$ cat src/rtl/genius_datapath_if.sv
// -----------------------------------------------------------------------------
// genius_datapath_if
// Bundles the controller <-> datapath signals of the Genius memory game.
//   master : the game controller (drives strobes, seed and keys, reads status)
//   slave  : the datapath (reads strobes, drives LED, score and status flags)
// Signals:
//   R1, R2, E1..E4, SEL  controller strobes
//   SW[7:0]              LFSR seed
//   KEY[3:0]             user buttons (synchronised, debounced, active-high)
//   LED[3:0]             colour / result display
//   score[4:0]           rounds completed
//   end_FPGA, end_User, end_time, match, win   status flags
// -----------------------------------------------------------------------------
interface genius_datapath_if;
    logic       R1;
    logic       R2;
    logic       E1;
    logic       E2;
    logic       E3;
    logic       E4;
    logic       SEL;
    logic [7:0] SW;
    logic [3:0] KEY;
    logic [3:0] LED;
    logic [4:0] score;
    logic       end_FPGA;
    logic       end_User;
    logic       end_time;
    logic       match;
    logic       win;

    modport master (
        output R1, R2, E1, E2, E3, E4, SEL, SW, KEY,
        input  LED, score, end_FPGA, end_User, end_time, match, win
    );

    modport slave (
        input  R1, R2, E1, E2, E3, E4, SEL, SW, KEY,
        output LED, score, end_FPGA, end_User, end_time, match, win
    );
endinterface

$ cat src/rtl/genius_datapath.sv
// -----------------------------------------------------------------------------
// genius_datapath
// Datapath responder to the Genius game controller: scrambles a colour
// sequence with an LFSR, plays it back on the LEDs, captures user key presses
// with an idle timeout, compares them, counts rounds/score and shows the result.
// Ports:
//   CLOCK  system clock, rising edge
//   reset  asynchronous active-low reset
//   bus    genius_datapath_if.slave (strobes in, LED/score/flags out)
// Optional feature: define GENIUS_SPEEDUP_EN to halve the lit step length
// every 4 rounds (minimum 1 cycle); the dark gap is unchanged.
// -----------------------------------------------------------------------------
module genius_datapath #(
    parameter int N_ROUNDS    = 16,
    parameter int STEP_CYC    = 4,
    parameter int GAP_CYC     = 2,
    parameter int TIMEOUT_CYC = 10
) (
    input  logic             CLOCK,
    input  logic             reset,
    genius_datapath_if.slave bus
);
    localparam int RND_W = $clog2(N_ROUNDS) + 1;
    localparam int TMR_W = $clog2(TIMEOUT_CYC) + 1;
    localparam int PH_W  = $clog2(STEP_CYC + GAP_CYC) + 1;
    localparam int SEQ_W = 2 * N_ROUNDS;

    logic [7:0]       lfsr_q;
    logic [SEQ_W-1:0] seq_q;
    logic [RND_W-1:0] rnd_q;
    logic [RND_W-1:0] score_q;
    logic [RND_W-1:0] idx_q;
    logic [RND_W-1:0] uidx_q;
    logic [PH_W-1:0]  phase_q;
    logic [TMR_W-1:0] timer_q;
    logic [3:0]       key_prev_q;
    logic [3:0]       led_q;
    logic             r2_prev_q;
    logic             err_q;
    logic             end_fpga_q;
    logic             end_user_q;
    logic             end_time_q;
    logic             match_q;

    logic             act_e3;
    logic             act_e2;
    logic             press;
    logic             user_press;
    logic             win;
    logic [1:0]       play_colour;
    logic [1:0]       user_colour;
    logic [3:0]       play_led;
    logic [PH_W-1:0]  step_len;
    logic [PH_W-1:0]  phase_last;
    logic             unused_e4;

    // E4 only qualifies when the controller looks at match; nothing here uses it.
    assign unused_e4 = bus.E4;

    // Strobe priority R1 > R2 > E1 > E3 > E2; only the two phases with
    // LED side effects need an explicit "active" decode.
    assign act_e3 = !bus.R1 && !bus.R2 && !bus.E1 && bus.E3;
    assign act_e2 = !bus.R1 && !bus.R2 && !bus.E1 && !bus.E3 && bus.E2;

    // A press is a 0000 -> non-zero transition, so keys held before E2 never count.
    assign press      = (key_prev_q == 4'b0000) && (bus.KEY != 4'b0000);
    assign user_press = act_e2 && press && (uidx_q != rnd_q);

    assign play_colour = seq_q[2*int'(idx_q) +: 2];
    assign user_colour = seq_q[2*int'(uidx_q) +: 2];

`ifdef GENIUS_SPEEDUP_EN
    int step_raw;
    always_comb begin
        // NOTE: every always_comb output gets a value on every path, otherwise a latch is inferred.
        step_raw = STEP_CYC >> ((int'(rnd_q) - 1) / 4);
        step_len = (step_raw < 1) ? PH_W'(1) : PH_W'(step_raw);
    end
`else
    assign step_len = PH_W'(STEP_CYC);
`endif

    assign phase_last = step_len + PH_W'(GAP_CYC - 1);
    assign play_led   = ((idx_q != rnd_q) && (phase_q < step_len)) ? (4'b0001 << play_colour)
                                                                   : 4'b0000;

    assign win = (score_q == RND_W'(N_ROUNDS));

    always_ff @(posedge CLOCK or negedge reset) begin
        if (!reset) begin
            lfsr_q     <= 8'h01;
            seq_q      <= '0;
            rnd_q      <= RND_W'(1);
            score_q    <= '0;
            idx_q      <= '0;
            uidx_q     <= '0;
            phase_q    <= '0;
            timer_q    <= '0;
            key_prev_q <= '0;
            r2_prev_q  <= 1'b0;
            err_q      <= 1'b0;
            end_fpga_q <= 1'b0;
            end_user_q <= 1'b0;
            end_time_q <= 1'b0;
            match_q    <= 1'b0;
        end else begin
            // NOTE: state is updated with <= so every branch sees last cycle's values.
            key_prev_q <= bus.KEY;
            r2_prev_q  <= bus.R2;

            if (!bus.E3) begin
                idx_q      <= '0;
                phase_q    <= '0;
                end_fpga_q <= 1'b0;
            end

            if (bus.R1) begin
                lfsr_q     <= (bus.SW == 8'h00) ? 8'hA5 : bus.SW;
                rnd_q      <= RND_W'(1);
                score_q    <= '0;
                seq_q      <= '0;
                err_q      <= 1'b0;
                uidx_q     <= '0;
                timer_q    <= '0;
                end_fpga_q <= 1'b0;
                end_user_q <= 1'b0;
                end_time_q <= 1'b0;
                match_q    <= 1'b0;
            end else if (bus.R2) begin
                if (!r2_prev_q) begin
                    if (match_q) begin
                        score_q <= rnd_q;
                        if (rnd_q != RND_W'(N_ROUNDS)) rnd_q <= rnd_q + 1'b1;
                    end
                    uidx_q     <= '0;
                    timer_q    <= '0;
                    err_q      <= 1'b0;
                    end_user_q <= 1'b0;
                    end_time_q <= 1'b0;
                    match_q    <= 1'b0;
                end
            end else if (bus.E1) begin
                // Galois LFSR, x^8+x^6+x^5+x^4+1 (right-shifting, tap mask B8).
                lfsr_q <= {1'b0, lfsr_q[7:1]} ^ (lfsr_q[0] ? 8'hB8 : 8'h00);
                seq_q  <= {seq_q[SEQ_W-3:0], lfsr_q[1:0]};
            end else if (bus.E3) begin
                if (idx_q == rnd_q) begin
                    end_fpga_q <= 1'b1;
                end else if (phase_q == phase_last) begin
                    phase_q <= '0;
                    idx_q   <= idx_q + 1'b1;
                end else begin
                    phase_q <= phase_q + 1'b1;
                end
            end else if (bus.E2) begin
                if (uidx_q == rnd_q) begin
                    // Whole round entered; further presses are ignored.
                    end_user_q <= 1'b1;
                    match_q    <= !err_q;
                end else if (press) begin
                    err_q   <= err_q | (bus.KEY != (4'b0001 << user_colour));
                    uidx_q  <= uidx_q + 1'b1;
                    timer_q <= '0;
                end else begin
                    if (timer_q != TMR_W'(TIMEOUT_CYC)) timer_q <= timer_q + 1'b1;
                    if (timer_q == TMR_W'(TIMEOUT_CYC - 1)) end_time_q <= 1'b1;
                end
            end
        end
    end

    always_ff @(posedge CLOCK or negedge reset) begin
        if (!reset) begin
            led_q <= '0;
        end else if (bus.R1) begin
            led_q <= '0;
        end else if (bus.SEL) begin
            led_q <= win ? 4'b1111 : 4'b1001;
        end else if (act_e3) begin
            led_q <= play_led;
        end else if (act_e2) begin
            if (user_press) led_q <= bus.KEY;
        end else begin
            led_q <= '0;
        end
    end

    assign bus.LED      = led_q;
    assign bus.score    = 5'(score_q);
    assign bus.end_FPGA = end_fpga_q;
    assign bus.end_User = end_user_q;
    assign bus.end_time = end_time_q;
    assign bus.match    = match_q;
    assign bus.win      = win;
endmodule

$ cat src/flat_wrapper.sv
// flat-port wrapper written by rule: the top's interface ports become plain ports
module genius_datapath_flat 
#(
    parameter int N_ROUNDS    = 16,
    parameter int STEP_CYC    = 4,
    parameter int GAP_CYC     = 2,
    parameter int TIMEOUT_CYC = 10
)
  (CLOCK, reset, bus_R1, bus_R2, bus_E1, bus_E2, bus_E3, bus_E4, bus_SEL, bus_SW, bus_KEY, bus_LED, bus_score, bus_end_FPGA, bus_end_User, bus_end_time, bus_match, bus_win);
  genius_datapath_if bus_i ();
  input  logic CLOCK;
  input  logic reset;
  input wire logic [$bits(bus_i.R1)-1:0] bus_R1;
  input wire logic [$bits(bus_i.R2)-1:0] bus_R2;
  input wire logic [$bits(bus_i.E1)-1:0] bus_E1;
  input wire logic [$bits(bus_i.E2)-1:0] bus_E2;
  input wire logic [$bits(bus_i.E3)-1:0] bus_E3;
  input wire logic [$bits(bus_i.E4)-1:0] bus_E4;
  input wire logic [$bits(bus_i.SEL)-1:0] bus_SEL;
  input wire logic [$bits(bus_i.SW)-1:0] bus_SW;
  input wire logic [$bits(bus_i.KEY)-1:0] bus_KEY;
  output wire logic [$bits(bus_i.LED)-1:0] bus_LED;
  output wire logic [$bits(bus_i.score)-1:0] bus_score;
  output wire logic [$bits(bus_i.end_FPGA)-1:0] bus_end_FPGA;
  output wire logic [$bits(bus_i.end_User)-1:0] bus_end_User;
  output wire logic [$bits(bus_i.end_time)-1:0] bus_end_time;
  output wire logic [$bits(bus_i.match)-1:0] bus_match;
  output wire logic [$bits(bus_i.win)-1:0] bus_win;
  assign bus_i.R1 = bus_R1;
  assign bus_i.R2 = bus_R2;
  assign bus_i.E1 = bus_E1;
  assign bus_i.E2 = bus_E2;
  assign bus_i.E3 = bus_E3;
  assign bus_i.E4 = bus_E4;
  assign bus_i.SEL = bus_SEL;
  assign bus_i.SW = bus_SW;
  assign bus_i.KEY = bus_KEY;
  assign bus_LED = bus_i.LED;
  assign bus_score = bus_i.score;
  assign bus_end_FPGA = bus_i.end_FPGA;
  assign bus_end_User = bus_i.end_User;
  assign bus_end_time = bus_i.end_time;
  assign bus_match = bus_i.match;
  assign bus_win = bus_i.win;
  genius_datapath #(.N_ROUNDS(N_ROUNDS), .STEP_CYC(STEP_CYC), .GAP_CYC(GAP_CYC), .TIMEOUT_CYC(TIMEOUT_CYC)) u_core (.CLOCK(CLOCK), .reset(reset), .bus(bus_i));
endmodule
$ cat config.mk
export PLATFORM = ihp-sg13g2
export DESIGN_NAME = genius_datapath_flat
export DESIGN_NICKNAME = d
export VERILOG_FILES = /design/src/rtl/genius_datapath_if.sv /design/src/rtl/genius_datapath.sv /design/src/flat_wrapper.sv
export SDC_FILE = /design/constraint.sdc
export NUM_CORES = 1
export LEC_CHECK = 0
export ABC_AREA = 1
export BUFFER_PORTS_ARGS = -buffer_cell sg13g2_buf_2
export CORE_ASPECT_RATIO = 0.6
export CORE_MARGIN = 24
export CORE_UTILIZATION = 40
export CTS_CLUSTER_DIAMETER = 200
export DETAILED_ROUTE_END_ITERATION = 8
export SETUP_SLACK_MARGIN = 0.1
export SYNTH_ARGS = -nofsm -noshare
export SYNTH_HDL_FRONTEND = slang
export SYNTH_SLANG_ARGS = --single-unit
$ cat constraint.sdc
create_clock -name CLOCK -period 2.45 [get_ports CLOCK]
set_clock_uncertainty 0.2 [all_clocks]
set_input_delay 0.245 -clock CLOCK [delete_from_list [all_inputs] [get_ports CLOCK]]
set_output_delay 0.245 -clock CLOCK [all_outputs]
set_load 0.02 [all_outputs]
; Yosys cells after proc, flatten, opt, wreduce, memory -nomap -nowiden
; Cells that the tools add are included.
[classes]
addsub = 5
n_mul = 0
div = 0
magnitude_cmp = 1
n_eq_ne = 18
shift = 4
n_mux = 88
n_bitwise = 2
n_reduce_logical = 33
[ops]
columns = op, count
row1 = two-way mux 5 bit, 32
row2 = two-way mux 32 bit, 3
row3 = variable part select 32 x 7 -> 2 bit, 2
row4 = two-way mux 4 bit, 13
row5 = two-way mux 8 bit, 5
row6 = two-way mux 1 bit, 34
row7 = "adder 5 x 1 -> 5 bit, second input constant", 4
row8 = "inequality test 3 bit, second input constant", 5
row9 = AND reduction 6 bit, 2
row10 = nonzero test 3 bit, 4
row11 = == test 5 bit, 2
row12 = "inequality test 5 x 4 -> 1 bit, second input constant", 2
row13 = inequality test 5 bit, 2
row14 = logical AND 1 bit, 9
row15 = zero test 8 bit, 1
row16 = nonzero test 2 bit, 4
row17 = nonzero test 4 bit, 2
row18 = "<< shifter 1 x 2 -> 4 bit, first input constant", 2
row19 = XOR 7 x 8 -> 8 bit, 1
row20 = AND reduction 7 bit, 1
row21 = "== test 5 x 4 -> 1 bit, second input constant", 1
row22 = "== test 5 bit, second input constant", 1
row23 = zero test 1 bit, 5
row24 = "inequality test 5 bit, second input constant", 1
row25 = 12 further kinds, 13
[word_totals]
reg_bits = 83
latchBits = 0
ramBits = 0
romBits = 0
in_bits = 21
memories = 0

; Longest topological paths before layout
; Gate-level depths: netlist of the first run.
[logic_depth]
ltp_word = 12
ltp_mapped = 15
mapped_depth_nobuf = 13

; Least setup slack after synthesis of the first run
; OpenSTA, ideal clock, no wires.
[synth_timing]
kind = register -> register
startpoint = register u_core.idx_q[2]
endpoint = register u_core.idx_q[4]
arrival_time_ns = 1.077
required_time_ns = 2.131
path_slack_ns = 1.054
path_stages_with_launch = 12
n_path_buf = 1
cell_sequence = dfrbpq_1 buf_16 xor2_1 nor2_1 nand3_1 nand2_2 nor2b_2 nand3_1 nor3_2 nand2_2 xnor2_1 nor2_2
[synth_between]
elab_chain_cells = 7
elab_cells_between_ends = 8
[synth_rtl]
columns = item, line_no
row1 = start: declaration, genius_datapath.sv:32  ; logic [RND_W-1:0] idx_q;
row2 = start signal: assignment, genius_datapath.sv:151  ; idx_q <= idx_q + 1'b1;
row3 = adder 5 x 1 -> 5 bit, genius_datapath.sv:151
row4 = two-way mux 5 bit, genius_datapath.sv:149  ; end else if (phase_q == phase_last) begin
row5 = two-way mux 5 bit *, genius_datapath.sv:147  ; if (idx_q == rnd_q) begin
row6 = two-way mux 5 bit *, genius_datapath.sv:146  ; end else if (bus.E3) begin
row7 = two-way mux 5 bit *, genius_datapath.sv:142  ; end else if (bus.E1) begin
row8 = two-way mux 5 bit *, genius_datapath.sv:129  ; end else if (bus.R2) begin
row9 = two-way mux 5 bit *, genius_datapath.sv:117  ; if (bus.R1) begin
; Mark *: on every way between the ends. The rest lies on a longest branch, timed or not.
; A chain may end at the register's enable or synchronous reset.

; Worst setup path after layout of the first run
[layout_timing]
startpoint = input port bus_E1
endpoint = register u_core.seq_q[16]
[layout_between]
elab_chain_cells = 2
[layout_rtl]
columns = item, line_no
row1 = start: declaration, flat_wrapper.sv:15  ; input wire logic [$bits(bus_i.E1)-1:0] bus_E1;
row2 = nonzero test 2 bit (no source line), n/a
row3 = AND reduction 2 bit (no source line), n/a
row4 = end signal: assignment, genius_datapath.sv:145  ; seq_q <= {seq_q[SEQ_W-3:0], lfsr_q[1:0]};
row5 = end: declaration, genius_datapath.sv:29  ; logic [SEQ_W-1:0] seq_q;
; No other way between the ends.

==> metrics.txt, run 1 <==
layout cell share with drive strength beyond 1=10.40%; utilization after layout=47.85%; post-detailed-placement half-perimeter wirelength=13.54 mm; Filler Cell Count=1231; starting density of the core=41.25%; core box area=20630 sq um; crit start category=primary input; Die H=161.0 um; maximum root-to-sink buffer count=2; reg2reg end=u_core.err_q; termination of the worst setup path=u_core.seq_q[16]; number of diodes=0; Horiz. Die Dim=236.3 um; grt ovf=0; CP Max Fanout=8; violated checks=fanout limit; Total GRT Usage=6.370%; initial antenna violation count=0; count of H-tree levels built during CTS=4; global-route wire length before repair=28.24 mm; Clk pin slew, worst setup/hold paths=0.03 ns; RSZ-0062 raised after global routing=no; Metal4 wirelength from detailed routing=575 um; number of vias in the routed layout=4316; sum of negative setup slack=0 ns; crit path launch=bus_E1; total iterations of the first detailed-routing run=4; Static Leakage=722.5 nW; reg2reg path depth=15; drt drc=0; length of routed Metal3 wiring=9.012 mm; Worst slew margin=86.71%; Final Wtd Congestion=0.4777; fin crit period=1.877 ns; PostCTS Resize Cnt=0; clock tree from TritonCTS=done; non-filler cells, final=702; number of endpoints failing setup at the final stage=0; startpoint of the most critical register-to-register path=u_core.uidx_q[2]; # placed instances=658; buffer cell driving the clock tree root=buf_8; Layout Area Growth over Synthesis=16.02%; number of different library cells in the post-synthesis netlist=36; violation count after the first detailed-route iteration=215; max-fanout violation count=1; Max Cap Viol=0; fraction of the cycle the final worst path needs=76.60%; data arrival time at the worst-slack endpoint=1.83 ns; Worst Hold Class=in2async; netlist area before placement=8508 sq um; total wire length=17.66 mm; Vias/cell=6.148; Max IR drop VDD=10.19 mV; final layout net count=712; post-synthesis instance total=606; Post-synth top flop=dfrbpq_1; Hold Vio Cnt, Final=0; number of well taps=0; count of antenna-violating nets left after detailed routing=0; worst setup path class=in2reg; fin. max-slew vios=0; type of destination of the critical path=flop; via count of the first global-routing pass=4451; Routed Metal2 length=8.026 mm; sequential area share after synthesis=47.79%; number of placed I/O pins=35; FMAX=532.8 MHz; maximum number of pins on one net before global-route repair=17; Synth warnings=1; number of buffers inserted during clock tree synthesis=17; Cell Rows=29; clock latency at the later pin of the worst-skew pair=0.30 ns; Port-buffer cells=33; slew of the pin with the lowest slew margin=0.3332 ns; area enclosed by the die boundary=38030 sq um; Synthesized Nets=627; Worst Path Required=2.41 ns; status=complete, but fails checks; worst-case register-to-register setup slack=0.61 ns; mean post-synth cell area=14.04 sq um; total number of clock tree sinks=83; wire per inst=25.15 um; power per standard cell area=391.5 nW/um^2; number of flip-flops and latches in the synthesized netlist=83
==> flip-flops by register name (all words and copies together) (netlist names) <==
register / count
u_core.idx_q: 5
u_core.bus.match: 1
u_core.bus.score: 5
u_core.bus.LED: 4
u_core.phase_q: 4
u_core.err_q: 1
u_core.bus.end_FPGA: 1
u_core.bus.end_time: 1
u_core.timer_q: 5
u_core.lfsr_q: 8
u_core.rnd_q: 5
u_core.bus.end_User: 1
u_core.uidx_q: 5
u_core.r2_prev_q: 1
u_core.seq_q: 32
u_core.key_prev_q: 4
==> timing repair <==
item	in CTS	in global routing
endpoints found under the setup margin	0	0
endpoints found under the hold margin	15	0
hold buffers	14	0
setup buffers	0	0
==> routing by layer <==
metal	global-route usage (%)	share of wire, %
Metal3	11.84	51
Metal5	0	0.24
Metal2	13.72	45
Metal4	0.06866	3.3
==> cells in the mapped netlist (5+ instances only) <==
cell type	instances	area [sq um]
inv_1	80	435.5
dfrbpq_1	83	4066
nand2b_1	9	81.65
nor2_2	7	76.20
nand4_1	5	54.43
buf_1	10	72.58
o21ai_1	71	644.1
nand3_1	69	626.0
inv_2	5	36.29
a21oi_1	32	290.3
buf_2	9	81.65
nand2_1	110	798.3
xnor2_1	8	116.1
nor2b_1	7	63.50
a22oi_1	9	97.64
nor3_1	11	99.79
nor2_1	45	326.6
==> cell usage in the layout, fill, tap and decap left out, types with 5 or more instances in the layout <==
cell             n
a21oi_1         32
a22oi_1          9
buf_1           44
buf_16          16
buf_2           34
dfrbpq_1        83
dlygate4sd3_1   14
inv_1           93
inv_2            5
nand2_1        110
nand2b_1         9
nand3_1         69
nand4_1          5
nor2_1          45
nor2_2           7
nor2b_1          7
nor3_1          11
o21ai_1         71
xnor2_1          8
==> critical path: stages <==
cell and delay (ns):
dlygate4sd3_1 0.36, buf_2 0.08, inv_1 0.05, nor2_1 0.05, buf_1 0.15, nor2_1 0.22, inv_1 0.18, buf_1 0.19
buf_1 0.18, o21ai_1 0.12
==> area by class of cell <==
type / instances / area (sq um) / share of cell area (%)
Clock buffer: 17 / 749.3 / 7.592
Timing Repair Buffer: 92 / 856.4 / 8.676
Sequential cell: 83 / 4066 / 41.19
Clock inverter: 13 / 70.76 / 0.7169
Inverter: 88 / 511.7 / 5.184
Multi-Input combinational cell: 409 / 3616 / 36.64
==> metrics by stage <==
stage | setup slack [ns] | power (W) | area [sq um] | hold WS, ns
floorplan | 1.054 | 0.002273 | 8508 | 0.06376
global placement | 0.6662 | 0.002388 | 8822 | 0.07290
detailed placement | 0.6415 | 0.002402 | 8822 | 0.07715
CTS | 0.5806 | 0.003877 | 9870 | 0.006622
global route | 0.4336 | 0.003990 | 9870 | 0.005175
finish | 0.5732 | 0.003864 | 9870 | 0.02102
==> worst min path at each step <==
stage	from	to	slack, ns	depth (start not counted)
after floorplan	u_core.phase_q[0]	u_core.phase_q[0]	0.06	2
final	reset	u_core.phase_q[2]	0.02	1
after CTS	reset	u_core.phase_q[2]	0.007	1
after global routing	reset	u_core.phase_q[2]	0.005	1
after global placement	u_core.phase_q[0]	u_core.phase_q[0]	0.07	2
after detailed placement	u_core.seq_q[0]	u_core.seq_q[2]	0.08	2
==> power breakdown <==
part | switching, W | total (W) | internal, W
logic | 0.000247 | 0.000394 | 0.000147
registers | 0.0000708 | 0.00202 | 0.00195
clock network | 0.000458 | 0.00145 | 0.000993
total | 0.000776 | 0.00386 | 0.00309
==> kinds of logic (layout without fill, tap and decap cells) <==
group                     after synthesis  in the layout  share of synthesized area, %
muxes                                   2              2                        0.4265
and+or+nand+nor                       281            281                         27.58
DFF                                    83             83                         47.79
buffers and inverters                 114            210                         9.704
xor gates and xnor gates               12             12                         2.047
AOI/OAI and AO/OA                     114            114                         12.45
Power figures use the tool's default switching activity.
==> inputs of run 2 (changes only) <==
--- a/config.mk
+++ b/config.mk
@@ -5,7 +5,7 @@
 export SDC_FILE = /design/constraint.sdc
 export NUM_CORES = 1
 export LEC_CHECK = 0
-export ABC_AREA = 1
+export ABC_AREA = 0
 export BUFFER_PORTS_ARGS = -buffer_cell sg13g2_buf_2
 export CORE_ASPECT_RATIO = 0.6
 export CORE_MARGIN = 24
==> constraint.sdc (replaced) <==
create_clock -name CLOCK -period 1.6 [get_ports CLOCK]
set_clock_uncertainty 0.2 [all_clocks]
set_input_delay 0.16 -clock CLOCK [delete_from_list [all_inputs] [get_ports CLOCK]]
set_output_delay 0.16 -clock CLOCK [all_outputs]
set_load 0.02 [all_outputs]
==> run 2 against run 1 <==
The flow still finishes with violations (fanout limit); flip-flop and latch count stayed put; setup slack lost 0.45 ns; non-clock buffer count up 49; core utilization grew 2.2 points; register-to-register slack worse by 0.49 ns; total power is 39% higher; synthesized cell count down 19%; sequential power is 42% higher; cell count is 11% lower.
==> metrics.txt, run 2 <==
Port-buffer cells=33 (unchanged); Layout Area Growth over Synthesis=21.83%; final layout net count=632 (-11%); Largest regs=u_core.seq_q x32, u_core.lfsr_q x8; Cell Rows=29 (unchanged); hold-critical path endpoint=u_core.phase_q[2]; clock tree from TritonCTS=done; sum of negative setup slack=0 ns (unchanged); startpoint of the most critical register-to-register path=u_core.uidx_q[2]; slew of the pin with the lowest slew margin=0.2484 ns (-0.08473 ns); total number of clock tree sinks=83 (unchanged); number of endpoints failing setup at the final stage=0 (unchanged); fraction of power spent switching nets=16.11% (-4.0 points); number of well taps=0 (unchanged); fin crit period=1.476 ns; reg2reg path depth=8 (-7); count of antenna-violating nets left after detailed routing=0 (unchanged); leading cell types in the layout, fill and taps excluded=nand2_1 (89), dfrbpq_1 (74), buf_1 (70); most used standard cell by instance count after synthesis=nand2_1; Synthesized Nets=510 (-19%); count of H-tree levels built during CTS=4 (unchanged); data arrival time at the worst-slack endpoint=1.45 ns (-0.38 ns); violated checks=fanout limit; post-detailed-placement half-perimeter wirelength=12.14 mm (-10%); design internal power=0.004496 W (+46%); core box area=20520 sq um (-0.51%); Filler Cell Count=1151 (-6.5%); status=complete, but fails checks; number of vias in the routed layout=3864 (-10%); logic gate share of total power=5.2% (-5.0 points); layout cell share with drive strength beyond 1=16.56% (+6.2 points); initial antenna violation count=0 (unchanged); Static Leakage=708.3 nW (-2.0%); FMAX=677.5 MHz; number of flip-flops and latches in the synthesized netlist=83 (unchanged); number of different library cells in the post-synthesis netlist=36 (unchanged); type of destination of the critical path=flop; Synth warnings=1 (unchanged); max-fanout violation count=1 (unchanged); Post-synth top flop=dfrbpq_1; total wire length=16.52 mm (-6.4%); Total GRT Usage=5.844% (-0.53 points); Max Cap Viol=0 (unchanged); Vias/cell=6.212 (+1.0%); cell type with the highest aggregate area in the netlist=dfrbpq_1; CP Max Fanout=8 (unchanged); Worst Hold Depth=4; P_sw=0.0008637 W (+11%); Final Wtd Congestion=0.5274 (+10%); final hold slack=0.004551 ns (-0.01647 ns); ranking of synthesized cells by instance count=nand2_1 (91), dfrbpq_1 (83), a21oi_1 (56), nor2_1 (30), o21ai_1 (27); post-synthesis instance total=489 (-19%); total iterations of the first detailed-routing run=4 (unchanged); sequential area share after synthesis=48.24% (+0.44 points); maximum root-to-sink buffer count=2 (unchanged); worst setup path class=reg2reg; starting density of the core=41.08% (-0.17 points); Hold Vio Cnt, Final=0 (unchanged); number of buffers inserted during clock tree synthesis=17 (unchanged); Clk pin slew, worst setup/hold paths=0.03 ns (about the same); Worst slew margin=90.09% (+3.4 points); Max IR drop VDD=25.43 mV (+150%); number of flip-flops in the largest register=32 (unchanged); clock latency at the later pin of the worst-skew pair=0.29 ns (about the same); fraction of the cycle the final worst path needs=92.25%; Worst Path Required=1.57 ns (-0.84 ns); maximum number of pins on one net before global-route repair=17 (unchanged); share of power burned in registers=53.5% (+1.2 points); power per standard cell area=521.9 nW/um^2 (+33%); Die H=160.5 um (-0.32%); Worst Hold Class=in2reg; global-route wire length before repair=25.60 mm (-9.3%); clock network fraction of design power=41.3% (+3.8 points); area enclosed by the die boundary=37770 sq um (-0.68%); worst-case register-to-register setup slack=0.12 ns (-0.49 ns); Horiz. Die Dim=235.4 um (-0.37%); startpoint of the worst hold path=bus_E3; most common cell after layout, fill and taps aside=nand2_1; wire per inst=26.56 um (+5.6%); number of diodes=0 (unchanged); netlist area before placement=8430 sq um (-0.92%); via count of the first global-routing pass=3903 (-12%); drt drc=0 (unchanged); largest register by flop count=u_core.seq_q; mean post-synth cell area=17.24 sq um (+23%); grt ovf=0 (unchanged); fin. max-slew vios=0 (unchanged); reg2reg end=u_core.err_q; largest cells by area after synthesis=dfrbpq_1 (48%), nand2_1 (7.8%), mux4_1 (6.8%); number of placed I/O pins=35 (unchanged); RSZ-0062 raised after global routing=yes; crit start category=flop; proportion of netlist area held by the largest area contributor=48.24% (+0.44 points); buffer cell driving the clock tree root=buf_8; violation count after the first detailed-route iteration=137 (-36%)
[run 2: repair_timing]
action | 4_1_cts | 5_1_grt
resized for setup | 7 | 25
endpoints found under the hold margin | 30 | 0
hold buffers | 21 | 0
setup endpoints to repair | 10 | 20
pin swaps | 1 | 16
setup buffers | 0 | 19
[run 2: worst max-delay path by stage]
stage | startpoint | endpoint | slack [ns] | depth (start not counted)
3_5_place_dp | u_core.uidx_q[1] | u_core.err_q | 0.04 | 9
3_3_place_gp | u_core.idx_q[0] | u_core.bus.LED[2] | 0.07 | 6
2_1_floorplan | u_core.key_prev_q[0] | u_core.uidx_q[4] | 0.16 | 8
4_1_cts | u_core.uidx_q[1] | u_core.err_q | 0.08 | 8
6_report | u_core.uidx_q[2] | u_core.err_q | 0.12 | 8
5_1_grt | u_core.uidx_q[2] | u_core.err_q | 0.02 | 8
[run 2: cells by family (layout without fill, tap and decap cells)]
kind of cell | count (synthesis) | in the layout | share of synthesized area, %
flops | 83 | 83 | 48.24
simple gates | 201 | 201 | 19.87
compound gates | 100 | 100 | 11.49
buf+inv | 50 | 183 | 6.178
mux | 28 | 28 | 9.578
xor+xnor | 27 | 27 | 4.649
[run 2: area by class of cell]
class / instances / area [sq um] / share of cell area [%]
Sequential cell: 83 / 4082 / 39.75
Multi-Input combinational cell: 356 / 3903 / 38.00
Timing Repair Buffer: 141 / 1397 / 13.60
Clock buffer: 17 / 749.3 / 7.297
Clock inverter: 13 / 70.76 / 0.6890
Inverter: 12 / 67.13 / 0.6537
[run 2: worst max-delay path, stage by stage (launching register included)]
cell and delay, ns:
dfrbpq_2 0.21, buf_8 0.10, mux2_1 0.16, mux4_1 0.20, a22oi_1 0.15, inv_1 0.08
o21ai_1 0.11, o21ai_1 0.08, a21oi_1 0.07
[run 2: through the flow]
| step | setup slack [ns] | total power, W | cell area [sq um] | util [%] | instances |
|---|---|---|---|---|---|
| 2_1_floorplan | 0.1573 | 0.003025 | 8430 | - | 489 |
| 3_3_place_gp | 0.06721 | 0.003117 | 8849 | 43.12 | 552 |
| 3_5_place_dp | 0.03863 | 0.003124 | 8849 | 43.12 | 552 |
| 4_1_cts | 0.07978 | 0.005380 | 10040 | 48.90 | 603 |
| 5_1_grt | 0.02080 | 0.005502 | 10270 | 50.04 | 622 |
| 6_report | 0.1240 | 0.005360 | 10270 | 50.04 | 622 |
[run 2: power groups by stage]
stage,Clock [W],Sequential (W),Combinational [W]
6_report,0.00221,0.00287,0.000279
5_1_grt,0.00233,0.00287,0.000306
4_1_cts,0.00225,0.00287,0.000267
3_5_place_dp,0,0.00289,0.000232
3_3_place_gp,0,0.00289,0.000226
2_1_floorplan,0,0.00289,0.000136
[run 2: routing by layer]
metal	track usage [%]	routed length, um	vias to the layer above
Metal4	0	425	0
Metal5	0	0	-
Metal3	10.35	8159	76
Metal2	13.27	7935	1789
Metal1	-	-	1999
==> inputs of run 3 (changes only) <==
--- a/config.mk
+++ b/config.mk
@@ -7,11 +7,15 @@
 export LEC_CHECK = 0
 export ABC_AREA = 0
 export BUFFER_PORTS_ARGS = -buffer_cell sg13g2_buf_2
+export CELL_PAD_IN_SITES_DETAIL_PLACEMENT = 0
+export CELL_PAD_IN_SITES_GLOBAL_PLACEMENT = 2
 export CORE_ASPECT_RATIO = 0.6
 export CORE_MARGIN = 24
-export CORE_UTILIZATION = 40
+export CORE_UTILIZATION = 37
 export CTS_CLUSTER_DIAMETER = 200
 export DETAILED_ROUTE_END_ITERATION = 8
+export PLACE_DENSITY_LB_ADDON = 0.1
+export REMOVE_ABC_BUFFERS = 1
 export SETUP_SLACK_MARGIN = 0.1
 export SYNTH_ARGS = -nofsm -noshare
 export SYNTH_HDL_FRONTEND = slang
==> run 3 against run 2 <==
The run still ends with fanout limit unresolved; worst hold slack better by 0.0015 ns; sequential share of layout area is 0.28 points lower; setup slack got worse by 0.024 ns; cell count grew 0.80%; combinational power grew 4%; clock-buffer cell count did not move; final area is 0.71% higher; clock power about the same; core utilization down 3.1 points; global-route usage increased by 0.23 points; total power up 0.78%.
==> metrics.txt, run 3 (same netlist as run 2, synthesis figures left out) <==
status=complete, but fails checks; violated checks=fanout limit; data arrival time at the worst-slack endpoint=1.47 ns (+0.02 ns); Buffers & Inverters on Critical Path=2 (unchanged); clock tree from TritonCTS=done; number of flip-flops in the largest register=32 (unchanged); final hold slack=0.006089 ns (+0.001537 ns); leading cell types in the layout, fill and taps excluded=nand2_1 (89), dfrbpq_1 (74), buf_1 (69); largest register by flop count=u_core.seq_q; Crit path largest cell delay=0.22 ns (about the same); Worst Hold Depth=3 (-1); Worst Hold Class=in2reg; Final Wtd Congestion=0.4720 (-11%); number of placed I/O pins=35 (unchanged); number of endpoints failing setup at the final stage=0 (unchanged); maximum number of pins on one net before global-route repair=17 (unchanged); FMAX=666.5 MHz (-1.6%); Max IR drop VDD=10.22 mV (-60%); sum of negative setup slack=0 ns (unchanged); Die H=164.9 um (+2.8%); Worst Path Required=1.57 ns (about the same); Largest regs=u_core.seq_q x32, u_core.lfsr_q x8; RSZ-0062 raised after global routing=yes; total iterations of the first detailed-routing run=4 (unchanged); drt drc=0 (unchanged); clock latency at the later pin of the worst-skew pair=0.30 ns (about the same); most common cell after layout, fill and taps aside=nand2_1; power per standard cell area=522.3 nW/um^2 (about the same); grt ovf=0 (unchanged); Vias/cell=6.088 (-2.0%); count of H-tree levels built during CTS=4 (unchanged); number of diodes=0 (unchanged); Worst slew margin=88.15% (-1.9 points); maximum root-to-sink buffer count=2 (unchanged); crit start category=flop; starting density of the core=38.24% (-2.8 points); Max stage delay cell, worst path=mux4_1; Clk pin slew, worst setup/hold paths=0.03 ns (about the same); fin. max-slew vios=0 (unchanged); wire per inst=27.92 um (+5.1%); number of vias in the routed layout=3817 (-1.2%); number of buffers inserted during clock tree synthesis=17 (unchanged); via count of the first global-routing pass=4107 (+5.2%); Hold Vio Cnt, Final=0 (unchanged); buffer cell driving the clock tree root=buf_8; post-detailed-placement half-perimeter wirelength=13.35 mm (+10%); Critical Path, Cell by Cell=buf_8, mux4_1, mux2_1, a22oi_1, inv_1, o21ai_1, o21ai_1, a21oi_1; core box area=22050 sq um (+7.4%); final layout net count=637 (+0.79%); Layout Area Growth over Synthesis=22.69%; total number of clock tree sinks=83 (unchanged); max-fanout violation count=1 (unchanged); Max Cap Viol=0 (unchanged); critical path's top delay family=compound AO/OA/AOI/OAI gates; initial antenna violation count=0 (unchanged); worst setup path class=reg2reg; fin crit period=1.500 ns (+0.02431 ns); fraction of the cycle the final worst path needs=93.77% (+1.5 points); Static Leakage=791.9 nW (+12%); layout cell share with drive strength beyond 1=17.38% (+0.82 points); Pwr Total=0.005402 W (+0.78%); most numerous cell on the critical path=o21ai_1; area enclosed by the die boundary=40050 sq um (+6.0%); global-route wire length before repair=27.53 mm (+7.5%); Horiz. Die Dim=242.9 um (+3.2%); Total GRT Usage=6.071% (+0.23 points); type of destination of the critical path=flop; Port-buffer cells=33 (unchanged); Filler Cell Count=1313 (+14%); Cell Rows=30 (+3.4%); total wire length=17.50 mm (+6.0%); reg2reg path depth=8 (unchanged); number of well taps=0 (unchanged); count of antenna-violating nets left after detailed routing=0 (unchanged); violation count after the first detailed-route iteration=167 (+22%); CP Max Fanout=3 (-5); number of stages on the worst setup path=8 (unchanged); slew of the pin with the lowest slew margin=0.2972 ns (+0.04881 ns)
## run 3: cell count changes in the layout (fill, tap and decap cells not counted), sizes merged
cell	previous run	this run
buf	137	144
dlygate4sd3	21	19
## run 3: report_power, final
part,total (W),switching [W],internal (W)
combinational,0.000290,0.000156,0.000134
sequential,0.00287,0.0000198,0.00285
clock,0.00224,0.000722,0.00152
total,0.00540,0.000898,0.00450
## run 3: worst min-delay path: stages
cell and delay (ns):
buf_2 0.12, buf_1 0.14, nor2_1 0.05
## run 3: path summary, 6_finish.rpt
check                             startpoint                 to  slack [ns]
max                         u_core.uidx_q[0]       u_core.err_q         0.1
max reg2reg                 u_core.uidx_q[0]       u_core.err_q         0.1
max in group asynchronous              reset   u_core.lfsr_q[0]        0.48
min                                   bus_R1    u_core.rnd_q[3]       0.006
min reg2reg                u_core.timer_q[4]  u_core.timer_q[4]        0.10
min in group asynchronous              reset   u_core.seq_q[27]        0.37
## run 3: layer usage
metal   wire length (um)  global-route usage [%]  share of wire (%)  up-vias
Metal3              9285                   11.71                 53       31
Metal4               109                       0               0.62        0
Metal2              8110                   12.60                 46     1780
Metal5                 0                       0                  0        -
Metal1                 -                       -                  -     2006
## run 3: cell type report
cell class | instances | area (sq um) | area share (%)
Inverter | 12 | 68.95 | 0.6667
Sequential cell | 83 | 4082 | 39.47
Clock buffer | 17 | 749.3 | 7.246
Timing Repair Buffer | 146 | 1471 | 14.23
Multi-Input combinational cell | 356 | 3899 | 37.70
Clock inverter | 13 | 70.76 | 0.6842
## run 3: repair_timing
action	in CTS	in global routing
pin swaps	6	24
setup buffers	6	14
endpoints found under the setup margin	8	21
endpoints found under the hold margin	26	0
gates resized for setup	4	26
hold buffers	19	0
## run 3: metrics by stage
step	worst slack, ns	cells	utilization (%)	cell area (sq um)
3_3_place_gp	0.02042	558	40.55	8940
3_5_place_dp	0.03780	558	40.55	8940
6_report	0.09968	627	46.91	10340
5_1_grt	-0.02284	627	46.91	10340
4_1_cts	0.06975	613	45.98	10140
2_1_floorplan	-0.06161	451	-	7976
